File: src/rtl/s2mm_seq_pkg.sv
// s2mm_seq_pkg
// Shared types and constants for the S2MM command sequencer.
//   s2mm_cmd_t : 72-bit AXI DataMover S2MM command word layout
//   state_e    : sequencer FSM states
//   STS_*      : bit positions inside the 8-bit DataMover status byte
//   ERR_*      : bit positions inside the 5-bit err_code output
//   TYPE_INCR  : command TYPE bit for incrementing bursts
// Optional feature macro used by the sequencer: S2MM_SEQ_WRAP_EN.
package s2mm_seq_pkg;

  typedef enum logic [1:0] {
    ST_IDLE  = 2'd0,
    ST_ISSUE = 2'd1,
    ST_DRAIN = 2'd2,
    ST_HALT  = 2'd3
  } state_e;

  typedef struct packed {
    logic [3:0]  rsvd;
    logic [3:0]  tag;
    logic [31:0] saddr;
    logic        drr;
    logic        eof;
    logic [5:0]  dsa;
    logic        type_incr;
    logic [22:0] btt;
  } s2mm_cmd_t;

  localparam int STS_OKAY   = 7;
  localparam int STS_SLVERR = 6;
  localparam int STS_DECERR = 5;
  localparam int STS_INTERR = 4;
  localparam int STS_TAG_HI = 3;

  localparam int ERR_SLVERR = 0;
  localparam int ERR_DECERR = 1;
  localparam int ERR_INTERR = 2;
  localparam int ERR_UNEXP  = 3;
  localparam int ERR_TAG    = 4;

  localparam logic TYPE_INCR = 1'b1;

  // Assemble a command word: no realignment, no EOF, incrementing burst.
  function automatic s2mm_cmd_t build_cmd(input logic [3:0] tag, input logic [31:0] addr,
                                          input logic [22:0] btt);
    s2mm_cmd_t c;
    c.rsvd      = 4'd0;
    c.tag       = tag;
    c.saddr     = addr;
    c.drr       = 1'b0;
    c.eof       = 1'b0;
    c.dsa       = 6'd0;
    c.type_incr = TYPE_INCR;
    c.btt       = btt;
    return c;
  endfunction

endpackage

File: src/rtl/s2mm_sts_check.sv
// s2mm_sts_check
// Combinational decode of one DataMover S2MM status byte against the tag of
// the oldest outstanding command.
//   sts        in  8  status byte [7]OKAY [6]SLVERR [5]DECERR [4]INTERR [3:0]TAG
//   exp_tag    in  4  tag the next status must carry
//   none_outst in  1  no command is awaiting status
//   good       out 1  status completes a block cleanly
//   err_bits   out 5  {tag_mismatch, unexpected, INTERR, DECERR, SLVERR}
module s2mm_sts_check
  import s2mm_seq_pkg::*;
(
  input  logic [7:0] sts,
  input  logic [3:0] exp_tag,
  input  logic       none_outst,
  output logic       good,
  output logic [4:0] err_bits
);

  // Error classification; a tag compare is meaningless when nothing is outstanding.
  always_comb begin
    err_bits             = 5'd0;
    err_bits[ERR_SLVERR] = sts[STS_SLVERR];
    err_bits[ERR_DECERR] = sts[STS_DECERR];
    err_bits[ERR_INTERR] = sts[STS_INTERR];
    err_bits[ERR_UNEXP]  = none_outst;
    err_bits[ERR_TAG]    = !none_outst && (sts[STS_TAG_HI:0] != exp_tag);
    good                 = sts[STS_OKAY] && (err_bits == 5'd0);
  end

endmodule

File: src/rtl/s2mm_cmd_sequencer.sv
// s2mm_cmd_sequencer
// Issues AXI DataMover S2MM commands that carve a DDR region into cfg_nblk
// blocks of cfg_btt bytes, and checks the returning status stream (tag order
// and error bits), counting completed blocks.
// Ports:
//   clk, reset            clock, asynchronous active-high reset
//   enable                level: rise starts a run, fall requests a drain
//   cfg_base/btt/nblk     region base, bytes per block, block count
//   err_clr               pulse: leave HALT once nothing is outstanding
//   cmd_tdata/tvalid/tready   command stream to S_AXIS_S2MM_CMD
//   sts_tdata/tkeep/tlast/tvalid/tready  status stream from M_AXIS_S2MM_STS
//   busy, cfg_err, err, err_code, blocks_done, blk_idx  status outputs
// Macro S2MM_SEQ_WRAP_EN: when defined, the region is treated as a ring and
// issuing continues until enable falls or an error occurs; otherwise a run
// issues exactly cfg_nblk commands.
module s2mm_cmd_sequencer
  import s2mm_seq_pkg::*;
#(
  parameter int MAX_OUTST = 4,
  parameter int CNT_W     = 32
) (
  input  logic             clk,
  input  logic             reset,
  input  logic             enable,
  input  logic [31:0]      cfg_base,
  input  logic [22:0]      cfg_btt,
  input  logic [15:0]      cfg_nblk,
  input  logic             err_clr,
  output logic [71:0]      cmd_tdata,
  output logic             cmd_tvalid,
  input  logic             cmd_tready,
  input  logic [7:0]       sts_tdata,
  input  logic             sts_tkeep,
  input  logic             sts_tlast,
  input  logic             sts_tvalid,
  output logic             sts_tready,
  output logic             busy,
  output logic             cfg_err,
  output logic             err,
  output logic [4:0]       err_code,
  output logic [CNT_W-1:0] blocks_done,
  output logic [15:0]      blk_idx
);

  localparam logic [3:0] MAX_O = MAX_OUTST[3:0];

  state_e      state;
  logic        enable_q;
  logic [3:0]  outst;
  logic [31:0] addr;
  logic [3:0]  tag;
  logic [22:0] btt;
  logic [15:0] nblk;
`ifdef S2MM_SEQ_WRAP_EN
  logic [31:0] base;
`endif

  logic        hs;
  logic        sts_acc;
  logic        active;
  logic        sts_good;
  logic        sts_bad;
  logic        sts_dec;
  logic        tvalid_hold;
  logic        start;
  logic        cfg_ok;
  logic        chk_good;
  logic [4:0]  chk_err;
  logic [3:0]  exp_tag;
  logic [3:0]  outst_nx;
  logic [31:0] addr_nx;
  logic [15:0] blk_nx;
  logic [3:0]  tag_nx;
  logic        remain_nx;
  logic        can_issue;
  logic        unused_sts_side;

  assign unused_sts_side = ^{sts_tkeep, sts_tlast};

  assign hs          = cmd_tvalid & cmd_tready;
  assign sts_acc     = sts_tvalid & sts_tready;
  assign active      = (state != ST_IDLE);
  assign tvalid_hold = cmd_tvalid & ~cmd_tready;
  assign start       = enable & ~enable_q;
  assign cfg_ok      = (cfg_btt != 23'd0) && (cfg_btt[1:0] == 2'b00) && (cfg_nblk != 16'd0);
  // The oldest outstanding command was issued 'outst' tags ago.
  assign exp_tag     = tag - outst;

  s2mm_sts_check u_sts_check (
    .sts        (sts_tdata),
    .exp_tag    (exp_tag),
    .none_outst (outst == 4'd0),
    .good       (chk_good),
    .err_bits   (chk_err)
  );

  // Status outside IDLE is classified; in IDLE it is drained and ignored.
  assign sts_good  = sts_acc & active & chk_good;
  assign sts_bad   = sts_acc & active & ~chk_good;
  assign sts_dec   = sts_acc & active & (outst != 4'd0);
  // Simultaneous issue and retire leave the count unchanged.
  assign outst_nx  = outst + {3'd0, hs} - {3'd0, sts_dec};

  // Address/tag/index of the command following a handshake.
  always_comb begin
    addr_nx = addr;
    blk_nx  = blk_idx;
    tag_nx  = tag;
    if (hs) begin
      tag_nx = tag + 4'd1;
`ifdef S2MM_SEQ_WRAP_EN
      if (blk_idx == nblk - 16'd1) begin
        addr_nx = base;
        blk_nx  = 16'd0;
      end else begin
        addr_nx = addr + {9'd0, btt};
        blk_nx  = blk_idx + 16'd1;
      end
`else
      addr_nx = addr + {9'd0, btt};
      blk_nx  = blk_idx + 16'd1;
`endif
    end else begin
      tag_nx = tag;
    end
  end

`ifdef S2MM_SEQ_WRAP_EN
  assign remain_nx = 1'b1;
`else
  assign remain_nx = (blk_nx != nblk);
`endif

  assign can_issue = (outst_nx < MAX_O) && remain_nx;

  // Sequencer FSM with all outputs registered.
  always_ff @(posedge clk or posedge reset) begin
    if (reset) begin
      state       <= ST_IDLE;
      enable_q    <= 1'b0;
      outst       <= 4'd0;
      addr        <= 32'd0;
      tag         <= 4'd0;
      btt         <= 23'd0;
      nblk        <= 16'd0;
`ifdef S2MM_SEQ_WRAP_EN
      base        <= 32'd0;
`endif
      blk_idx     <= 16'd0;
      cmd_tvalid  <= 1'b0;
      cmd_tdata   <= 72'd0;
      sts_tready  <= 1'b0;
      busy        <= 1'b0;
      cfg_err     <= 1'b0;
      err         <= 1'b0;
      err_code    <= 5'd0;
      blocks_done <= {CNT_W{1'b0}};
    end else begin
      enable_q   <= enable;
      sts_tready <= 1'b1;
      outst      <= outst_nx;
      if (hs) begin
        addr    <= addr_nx;
        tag     <= tag_nx;
        blk_idx <= blk_nx;
      end
      if (sts_good) begin
        blocks_done <= blocks_done + {{(CNT_W-1){1'b0}}, 1'b1};
      end

      case (state)
        ST_IDLE: begin
          cmd_tvalid <= 1'b0;
          if (start && cfg_ok) begin
            btt         <= cfg_btt;
            nblk        <= cfg_nblk;
`ifdef S2MM_SEQ_WRAP_EN
            base        <= cfg_base;
`endif
            addr        <= cfg_base;
            tag         <= 4'd0;
            blk_idx     <= 16'd0;
            blocks_done <= {CNT_W{1'b0}};
            cfg_err     <= 1'b0;
            err_code    <= 5'd0;
            busy        <= 1'b1;
            state       <= ST_ISSUE;
          end else if (start) begin
            cfg_err <= 1'b1;
          end
        end

        ST_ISSUE: begin
          if (sts_bad) begin
            err_code   <= chk_err;
            err        <= 1'b1;
            cmd_tvalid <= tvalid_hold;
            state      <= ST_HALT;
          end else if (!enable) begin
            cmd_tvalid <= tvalid_hold;
            state      <= ST_DRAIN;
          end else if (tvalid_hold) begin
            // Command stays presented unchanged until accepted.
            cmd_tvalid <= 1'b1;
          end else if (!remain_nx) begin
            cmd_tvalid <= 1'b0;
            state      <= ST_DRAIN;
          end else if (can_issue) begin
            cmd_tvalid <= 1'b1;
            cmd_tdata  <= build_cmd(tag_nx, addr_nx, btt);
          end else begin
            cmd_tvalid <= 1'b0;
          end
        end

        ST_DRAIN: begin
          cmd_tvalid <= tvalid_hold;
          if (sts_bad) begin
            err_code <= chk_err;
            err      <= 1'b1;
            state    <= ST_HALT;
          end else if ((outst_nx == 4'd0) && !tvalid_hold) begin
            busy  <= 1'b0;
            state <= ST_IDLE;
          end
        end

        ST_HALT: begin
          cmd_tvalid <= tvalid_hold;
          if (err_clr && (outst == 4'd0) && !cmd_tvalid) begin
            err   <= 1'b0;
            busy  <= 1'b0;
            state <= ST_IDLE;
          end
        end

        default: begin
          cmd_tvalid <= 1'b0;
          busy       <= 1'b0;
          state      <= ST_IDLE;
        end
      endcase
    end
  end

endmodule

File: config.mk
export PLATFORM = ihp-sg13g2
export DESIGN_NAME = s2mm_cmd_sequencer
export DESIGN_NICKNAME = d
export VERILOG_FILES = /design/src/rtl/s2mm_seq_pkg.sv /design/src/rtl/s2mm_sts_check.sv /design/src/rtl/s2mm_cmd_sequencer.sv
export SDC_FILE = /design/constraint.sdc
export NUM_CORES = 1
export LEC_CHECK = 0
export BUFFER_PORTS_ARGS = -buffer_cell sg13g2_buf_2
export CORE_MARGIN = 17
export CORE_UTILIZATION = 45
export DETAILED_ROUTE_END_ITERATION = 8
export GPL_ROUTABILITY_DRIVEN = 0
export PLACE_DENSITY_LB_ADDON = 0.3
export RECOVER_POWER = 100
export SETUP_SLACK_MARGIN = 0.02
export SYNTH_ARGS = -nofsm -noshare
export SYNTH_HDL_FRONTEND = slang
export SYNTH_HIERARCHICAL = 1
export SYNTH_SLANG_ARGS = --single-unit
File: constraint.sdc
create_clock -name clk -period 6.1 [get_ports clk]
set_clock_uncertainty 0.05 [all_clocks]
set_input_delay 0.915 -clock clk [delete_from_list [all_inputs] [get_ports clk]]
set_output_delay 0.915 -clock clk [all_outputs]
set_load 0.01 [all_outputs]
==> impl_metrics.toml, run 1 <==
[min_path]
hold_depth = 1
min-delay-start = "cmd_tdata[23]$_DFFE_PP0P_"
min_to = "cmd_tdata[23]$_DFFE_PP0P_"
min_path_type = "reg -> reg"

[floorplanning]
nWellTaps = 0
die-area_um2 = 61300
fp.dieW_um = 248
initial_core_util = 0.463
die_h_um = 248
coreArea_um2 = 44300
rows = 55
io_pins = 217

[synthesis]
synth_top_cell_area_share = 0.478
synth_warnings = 4
synth_cells = 1222
ys.flop_type = "dfrbpq_1"
synth-seq-cells = 200
syn_avg_cell_area_um2 = 16.8
ys_types = 35
yosys-top-cells-area = "dfrbpq_1, mux2_1, xnor2_1, nor2_1, xor2_1"
synth-seq-area-share = 0.478
synth_top_area_cell = "dfrbpq_1"
synth_area_um2 = 20500

[route]
final_antenna_net_count = 0
drc_errors = 0
dr_wl_metal3_um = 19100
drt-metal2-wl_um = 21700
vias_per_cell = 6.22
dr_total_vias = 9123
drtIter0Drc = 446
routed_wl_um = 41700
wl_metal4_um = 897
first_pass_iters = 4
wl_per_cell_um = 28.5

[worst_setup_path]
r2r_start = "tag[0]$_DFF_PP0_"
cp-start-kind = "flop"
r2r-end = "blocks_done[31]$_DFF_PP0_"
cp_max_fo = 6
reg2reg_setup_slack_ps = 2450
critPathRequiredTime_ps = 6300
crit_slowest_cell = "nor4_1"
max_stage_delay_ps = 340
path_class = "reg -> reg"
worstPathArrival_ps = 3850
crit_cells = 18
cpMostUsedCell = "a21oi_1"
path_delay_family = "simple AND/OR/NAND/NOR gates"
rr_worst_depth = 18
cp-end-kind = "flop"
crit_chain = "nand2b_1, nand2_1, a21oi_1, a21oi_1, a21oi_1, xnor2_1, xor2_1, nor4_1, and2_1, nand2_1, nor4_1, and4_2, nand4_1, nor4_1, and4_1, nand4_1, or3_1, a21oi_1"
crit_buf_inv = 0

[global_route]
grt_util_metal4 = 0.000637
grt_overflow = 0
gr-usage-metal2 = 0.219
grt_pass1_vias = 9328
metal3_usage = 0.146
antenna_found_initial = 0
gr-usage-all-layers = 0.0894
grt-busiest-layer = "Metal2"
grt_first_pass_wirelength_um = 65000
grt_max_degree = 17

[pwr]
totalPowerFinal_uw = 5450
p_int_uw = 3930
p_comb_frac = 0.286
seqPwrFrac = 0.494
clockPowerShare = 0.220
p_sw_uw = 1510
power_leakage_uw = 1.43
power_density_nw_per_um2 = 233
irDropWorstVdd_v = 0.0104
p_sw_frac = 0.278

[run_status]
status = "complete, but fails checks"
violations = "fanout limit"

[sta]
fmax_mhz = 274
fin_crit_sh = 0.599
fin_setup_tns_ps = 0
period_minus_slack_ps = 3650
rsz0062_at_grt = "false"
relSlewSlack = 0.795
drv_fanout = 1
slew_violations = 0
whs_ps = 236
finalSetupViolCount = 0
worstMarginPinSlew_ps = 513
hold_viol = 0

[layout]
areaGrowthSynthToFinish_pct = 14.2
final_layout_size_suffix_gt1_frac = 0.0900
antenna-diode-count = 0
seqCellArea_um2 = 9800
finalNetCount = 1548
multi_input_area_um2 = 9460
fill_cells = 2505

[clocking]
cts_tree = "built"
post-cts-setup-buffer-count = 0
clock_path_buffers = 3
clkSinkCount = 200
clockRootBuffer = "buf_8"
clk_pin_slew_worst_paths_ps = 30
clock_latency_ps = 380
ctsResizeCount = 0
numCtsBuffers = 49
htreeDepth = 5
cts_hold_buffers = 0

[placed_design]
portBuffers = 202
dpl.hpwl_um = 32900

[job]
maxCapViolCount = 0
[power groups by stage]
| stage | clock (µW) | combinational (µW) | sequential [µW] |
|---|---|---|---|
| final | 1200 | 1560 | 2690 |
| after global routing | 1270 | 1740 | 2740 |
| after CTS | 1210 | 1620 | 2700 |
| after detailed placement | 0 | 1610 | 2710 |
| after global placement | 0 | 1580 | 2700 |
| after floorplan | 0 | 1250 | 2630 |
[cells in the mapped netlist (8+ instances only)]
cell type,n
a22oi_1,12
xor2_1,49
or3_1,13
a21oi_1,55
mux2_1,96
and2_1,34
nor4_1,32
nand4_1,26
nand3_1,49
xnor2_1,68
buf_1,95
nand3b_1,19
a21o_1,14
a221oi_1,8
or2_1,10
o21ai_1,67
inv_1,39
and3_1,8
nor2_1,117
nor3_1,30
nand2b_1,26
nand2_1,78
nor2b_1,17
and4_1,13
buf_2,21
dfrbpq_1,200
or4_1,11
[state kept, by name (all words and copies together), names as in the netlist, 4 cells and up]
register,cells
outst,4
cmd_tdata,60
blk_idx,16
tag,4
err_code,5
btt,23
addr,32
nblk,16
blocks_done,32
[cell usage in the layout, fill, tap and decap left out, types with 47 or more instances in the layout]
cell      instances
nand2_1          78
nor2_1          117
o21ai_1          67
nand3_1          49
buf_2            81
xnor2_1          68
mux2_1           96
xor2_1           49
a21oi_1          57
inv_1            47
dfrbpq_1        200
buf_1           218
[cell families (layout without fill, tap and decap cells)]
kind of cell | count (synthesis) | in the layout | synth area share
mux | 96 | 96 | 0.0849
other cells | 2 | 13 | 0.000708
flops | 200 | 200 | 0.478
buf+inv | 161 | 395 | 0.0584
compound gates | 158 | 158 | 0.0761
simple gates | 488 | 488 | 0.219
xor+xnor | 117 | 117 | 0.0828
[stage by stage]
stage / setup slack, ps / util / std cells / instance area (µm²)
finish: 2450 / 0.529 / 1467 / 23400
global route: 2100 / 0.529 / 1467 / 23400
CTS: 2760 / 0.535 / 1467 / 23700
detailed placement: 2440 / 0.500 / 1410 / 22100
global placement: 2460 / 0.500 / 1410 / 22100
floorplan: 1540 / - / 1233 / 20600
[per-layer routing]
metal | share of wire | vias to the layer above
Metal5 | 0 | -
Metal4 | 0.021 | 0
Metal3 | 0.46 | 178
Metal2 | 0.52 | 4145
Metal1 | - | 4800
[how the worst max path moves through the flow]
stage                     start                   endpoint  slack (ps)
2_1_floorplan             reset          addr[0]$_DFF_PP0_        1540
3_3_place_gp         cmd_tready  cmd_tdata[60]$_DFFE_PP0P_        2460
3_5_place_dp         cmd_tready  cmd_tdata[60]$_DFFE_PP0P_        2440
4_1_cts        tag[0]$_DFF_PP0_  blocks_done[31]$_DFF_PP0_        2760
5_1_grt        tag[0]$_DFF_PP0_  blocks_done[31]$_DFF_PP0_        2100
6_report       tag[0]$_DFF_PP0_  blocks_done[31]$_DFF_PP0_        2450
[area by class of cell]
type,instances,area share
Inverter,39,0.00906
Clock buffer,49,0.0642
Tie cell,13,0.00403
Clock inverter,8,0.00186
Multi-Input combinational cell,859,0.404
Timing Repair Buffer,299,0.0989
Sequential cell,200,0.418
No activity file was read; power rests on OpenSTA's default activity.
==> run 2, diff against run 1 <==
==> constraint.sdc (replaced) <==
create_clock -name clk -period 3.4 [get_ports clk]
set_clock_uncertainty 0.05 [all_clocks]
set_input_delay 0.51 -clock clk [delete_from_list [all_inputs] [get_ports clk]]
set_output_delay 0.51 -clock clk [all_outputs]
set_load 0.01 [all_outputs]
==> impl_metrics.toml, run 2 (synthesized netlist as in run 1, its figures left out) <==
[global_route]
grt_first_pass_wirelength_um = 64600
antenna_found_initial = 0
grt_max_degree = 17
gr-usage-all-layers = 0.0891
grt_overflow = 0
grt_pass1_vias = 9401

[pwr]
p_sw_frac = 0.278
p_sw_uw = 2720
p_comb_frac = 0.288
irDropWorstVdd_v = 0.00436
p_int_uw = 7070
seqPwrFrac = 0.493
power_density_nw_per_um2 = 415
power_leakage_uw = 1.42
clockPowerShare = 0.219

[sta]
hold_viol = 0
whs_ps = 199
worstMarginPinSlew_ps = 423
slew_violations = 0
relSlewSlack = 0.831
fmax_mhz = 326
fin_setup_tns_ps = 0
drv_fanout = 1
finalSetupViolCount = 0
period_minus_slack_ps = 3070
fin_crit_sh = 0.903
rsz0062_at_grt = "false"

[layout]
antenna-diode-count = 0
top_register = "cmd_tdata"
final_layout_size_suffix_gt1_frac = 0.0931
final_cell_area_um2 = 23600
final_common_cell = "buf_1"
post-route-util = 0.532
areaGrowthSynthToFinish_pct = 15.0
final_cell_mix = "buf_1, dfrbpq_1, nor2_1, mux2_1, buf_2"
largest_reg_flops = 60
finalNetCount = 1563
reg_top3 = "cmd_tdata (60), addr (32), blocks_done (32)"

[clocking]
clockRootBuffer = "buf_8"
clkSinkCount = 200
ctsResizeCount = 0
clock_latency_ps = 380
clk_pin_slew_worst_paths_ps = 30
cts_hold_buffers = 0
htreeDepth = 5
post-cts-setup-buffer-count = 0
clock_path_buffers = 3
numCtsBuffers = 49
cts_tree = "built"

[min_path]
min_path_type = "in -> reg"

[run_status]
violations = "fanout limit"
status = "complete, but fails checks"

[worst_setup_path]
cp_max_fo = 6
cp-start-kind = "flop"
critPathRequiredTime_ps = 3600
cp-end-kind = "flop"
crit_chain = "nand2b_1, nand2_1, a21oi_1, a21oi_1, a21oi_1, xnor2_1, xor2_1, nor4_2, and2_1, nand2_1, nor4_2, and4_2, nand4_1, nor4_2, and4_1, nand4_1, or3_1, a21oi_2"
crit_buf_inv = 0
reg2reg_setup_slack_ps = 330
path_delay_family = "simple AND/OR/NAND/NOR gates"
crit_slowest_cell = "and4_1"
worstPathArrival_ps = 3270
path_class = "reg -> reg"
max_stage_delay_ps = 270

[floorplanning]
initial_core_util = 0.463
fp.dieW_um = 248
die_h_um = 248
io_pins = 217
coreArea_um2 = 44300
die-area_um2 = 61300
nWellTaps = 0
rows = 55

[route]
dr_total_vias = 9063
drtIter0Drc = 393
routed_wl_um = 41600
vias_per_cell = 6.12
first_pass_iters = 4
wl_per_cell_um = 28.1
final_antenna_net_count = 0
drc_errors = 0

[job]
maxCapViolCount = 0

[placed_design]
portBuffers = 202
placed_cell_area_um2 = 22300
dpl.hpwl_um = 32900
[run 2: changes by cell type in the layout (fill, tap and decap cells not counted)]
| cell | change |
|---|---|
| nor3_2 | +1 |
| nor4_2 | +3 |
| nor3_1 | -1 |
| buf_2 | +1 |
| nor4_1 | -3 |
| buf_1 | +14 |
| a21oi_1 | -1 |
| a21oi_2 | +1 |
[run 2: final timing paths]
path / end / startpoint / cells past startpoint
setup / recovery: blocks_done[31]$_DFF_PP0_ / tag[0]$_DFF_PP0_ / 18
hold / removal: enable_q$_DFF_PP0_ / enable / 1
setup reg to reg: blocks_done[31]$_DFF_PP0_ / tag[0]$_DFF_PP0_ / 18
hold reg to reg: cmd_tdata[18]$_DFFE_PP0P_ / cmd_tdata[18]$_DFFE_PP0P_ / 2
max in group asynchronous: blocks_done[8]$_DFF_PP0_ / reset / 6
min in group asynchronous: addr[29]$_DFF_PP0_ / reset / 2
[run 2: power groups by stage]
stage | Clock (µW) | Sequential, µW | Combinational (µW)
after floorplan | 0 | 4700 | 2240
after global placement | 0 | 4840 | 2850
after detailed placement | 0 | 4860 | 2900
after CTS | 2170 | 4840 | 2920
after global routing | 2280 | 4920 | 3140
final | 2150 | 4830 | 2820
[run 2: final cells by class]
class                           instances  area (µm²)
Timing Repair Buffer                  314        2430
Clock inverter                          8        43.5
Sequential cell                       200        9800
Inverter                               39         212
Multi-Input combinational cell        859        9500
Fill cell                            2510       20700
Tie cell                               13        94.3
Clock buffer                           49        1500
[run 2: routing by layer]
| layer | GRT usage | routed length [µm] |
|---|---|---|
| Metal3 | 0.144 | 18700 |
| Metal5 | 0 | 0 |
| Metal2 | 0.219 | 22200 |
| Metal4 | 0.00113 | 711 |
[run 2: per-stage QoR]
stage | setup WS (ps) | power, µW | instances
2_1_floorplan | 530 | 6930 | 1233
3_3_place_gp | 339 | 7690 | 1425
3_5_place_dp | 282 | 7760 | 1425
4_1_cts | 258 | 9930 | 1482
5_1_grt | 49.6 | 10300 | 1482
6_report | 331 | 9790 | 1482
==> run 3, diff against run 2 <==
==> constraint.sdc (replaced) <==
create_clock -name clk -period 3.1 [get_ports clk]
set_clock_uncertainty 0.05 [all_clocks]
set_input_delay 0.465 -clock clk [delete_from_list [all_inputs] [get_ports clk]]
set_output_delay 0.465 -clock clk [all_outputs]
set_load 0.01 [all_outputs]
==> impl_metrics.toml, run 3 (synthesized netlist as in run 1, its figures left out) <==
[run_status]
status = "complete, but fails checks"
violations = "fanout limit"

[worst_setup_path]
cp_max_fo = 4
worstPathArrival_ps = 3040
path_class = "reg -> reg"
cp-start-kind = "flop"
cp-end-kind = "flop"
critPathRequiredTime_ps = 3290

[pwr]
irDropWorstVdd_v = 0.0114
power_density_nw_per_um2 = 454
power_leakage_uw = 1.42

[global_route]
grt_overflow = 0
antenna_found_initial = 0
grt_max_degree = 17
grt_pass1_vias = 9527
gr-usage-all-layers = 0.0905
grt_first_pass_wirelength_um = 65700

[route]
drc_errors = 0
final_antenna_net_count = 0
wl_per_cell_um = 28.3
dr_total_vias = 9250
routed_wl_um = 42300
first_pass_iters = 5
drtIter0Drc = 523
vias_per_cell = 6.20

[layout]
final_common_cell = "buf_1"
final_layout_size_suffix_gt1_frac = 0.0999
final_cell_mix = "buf_1, dfrbpq_1, nor2_1, mux2_1, buf_2"
areaGrowthSynthToFinish_pct = 15.6
antenna-diode-count = 0
finalNetCount = 1572
fin_cells = 1491
top_register = "cmd_tdata"
reg_top3 = "cmd_tdata (60), addr (32), blocks_done (32)"
largest_reg_flops = 60

[floorplanning]
die-area_um2 = 61300
die_h_um = 248
nWellTaps = 0
coreArea_um2 = 44300
rows = 55
initial_core_util = 0.463
fp.dieW_um = 248
io_pins = 217

[sta]
fmax_mhz = 351
fin_crit_sh = 0.919
worstMarginPinSlew_ps = 397
setup_ws_ps = 250
hold_viol = 0
slew_violations = 0
finalSetupViolCount = 0
whs_ps = 146
relSlewSlack = 0.842
drv_fanout = 1
period_minus_slack_ps = 2850

[min_path]
min_path_type = "in -> reg"

[clocking]
cts_tree = "built"
clockRootBuffer = "buf_8"
clock_path_buffers = 3
clock_latency_ps = 370
clk_pin_slew_worst_paths_ps = 30
numCtsBuffers = 49
htreeDepth = 5
cts_hold_buffers = 0
clkSinkCount = 200

[placed_design]
dpl.hpwl_um = 33400
post-place-ws_ps = 129
portBuffers = 202
dp_cells = 1428

[job]
maxCapViolCount = 0
-- run 3: critical path, cell delays in order, from the launching register on --
cell	delay (ps)
dfrbpq_1	170
nand2b_1	100
nand2_1	80
a21oi_2	110
a21oi_1	80
a21oi_1	80
xnor2_1	110
xor2_1	90
nor4_2	160
and2_1	150
nand2_1	70
nor4_2	200
and4_2	250
nand4_1	150
nor4_2	170
and4_2	260
nand4_1	180
or3_1	190
a21oi_2	70
-- run 3: per-layer routing --
layer | vias up | wire [µm] | track usage
Metal5 | - | 0 | 0
Metal3 | 138 | 18700 | 0.143
Metal1 | 4838 | - | -
Metal2 | 4274 | 22800 | 0.228
Metal4 | 0 | 741 | 0
-- run 3: per-stage QoR --
step	power, µW	setup TNS [ps]	cell area [µm²]	utilization
after CTS	10900	0	23900	0.539
final	10800	0	23700	0.535
after floorplan	7610	0	20600	-
after detailed placement	8530	0	22300	0.504
after global routing	11400	-15.1	23700	0.535
after global placement	8450	0	22300	0.504
-- run 3: cell type report --
class                      count  area (µm²)
fill                        2478       20600
sequential                   200        9800
multi-input combinational    859        9520
timing repair buffer         323        2530
clock buffer                  49        1500
inverter                      39         212
tie                           13        94.3
clock inverter                 8        43.5
-- run 3: where the power goes --
| part | internal, µW | switching, µW |
|---|---|---|
| Clock | 1540 | 806 |
| Sequential | 4750 | 527 |
| Combinational | 1470 | 1670 |
-- run 3: path summary, 6_finish.rpt --
kind                                           start  cells past startpoint                   endpoint  slack [ps]
min reg2reg                cmd_tdata[10]$_DFFE_PP0P_                      2  cmd_tdata[10]$_DFFE_PP0P_         230
max                                 tag[0]$_DFF_PP0_                     18  blocks_done[31]$_DFF_PP0_         250
max in group asynchronous                      reset                      6  cmd_tdata[38]$_DFFE_PP0P_        1570
max reg2reg                         tag[0]$_DFF_PP0_                     18  blocks_done[31]$_DFF_PP0_         250
min                                           enable                      1         enable_q$_DFF_PP0_         150
min in group asynchronous                      reset                      3       state[1]$_DFFE_PP0P_         630
-- run 3: repair_timing --
action / in CTS / in global routing
endpoints found under the setup margin: 0 / 11
gates resized for setup: 0 / 4
endpoints found under the hold margin: 0 / 0
setup buffers: 0 / 6
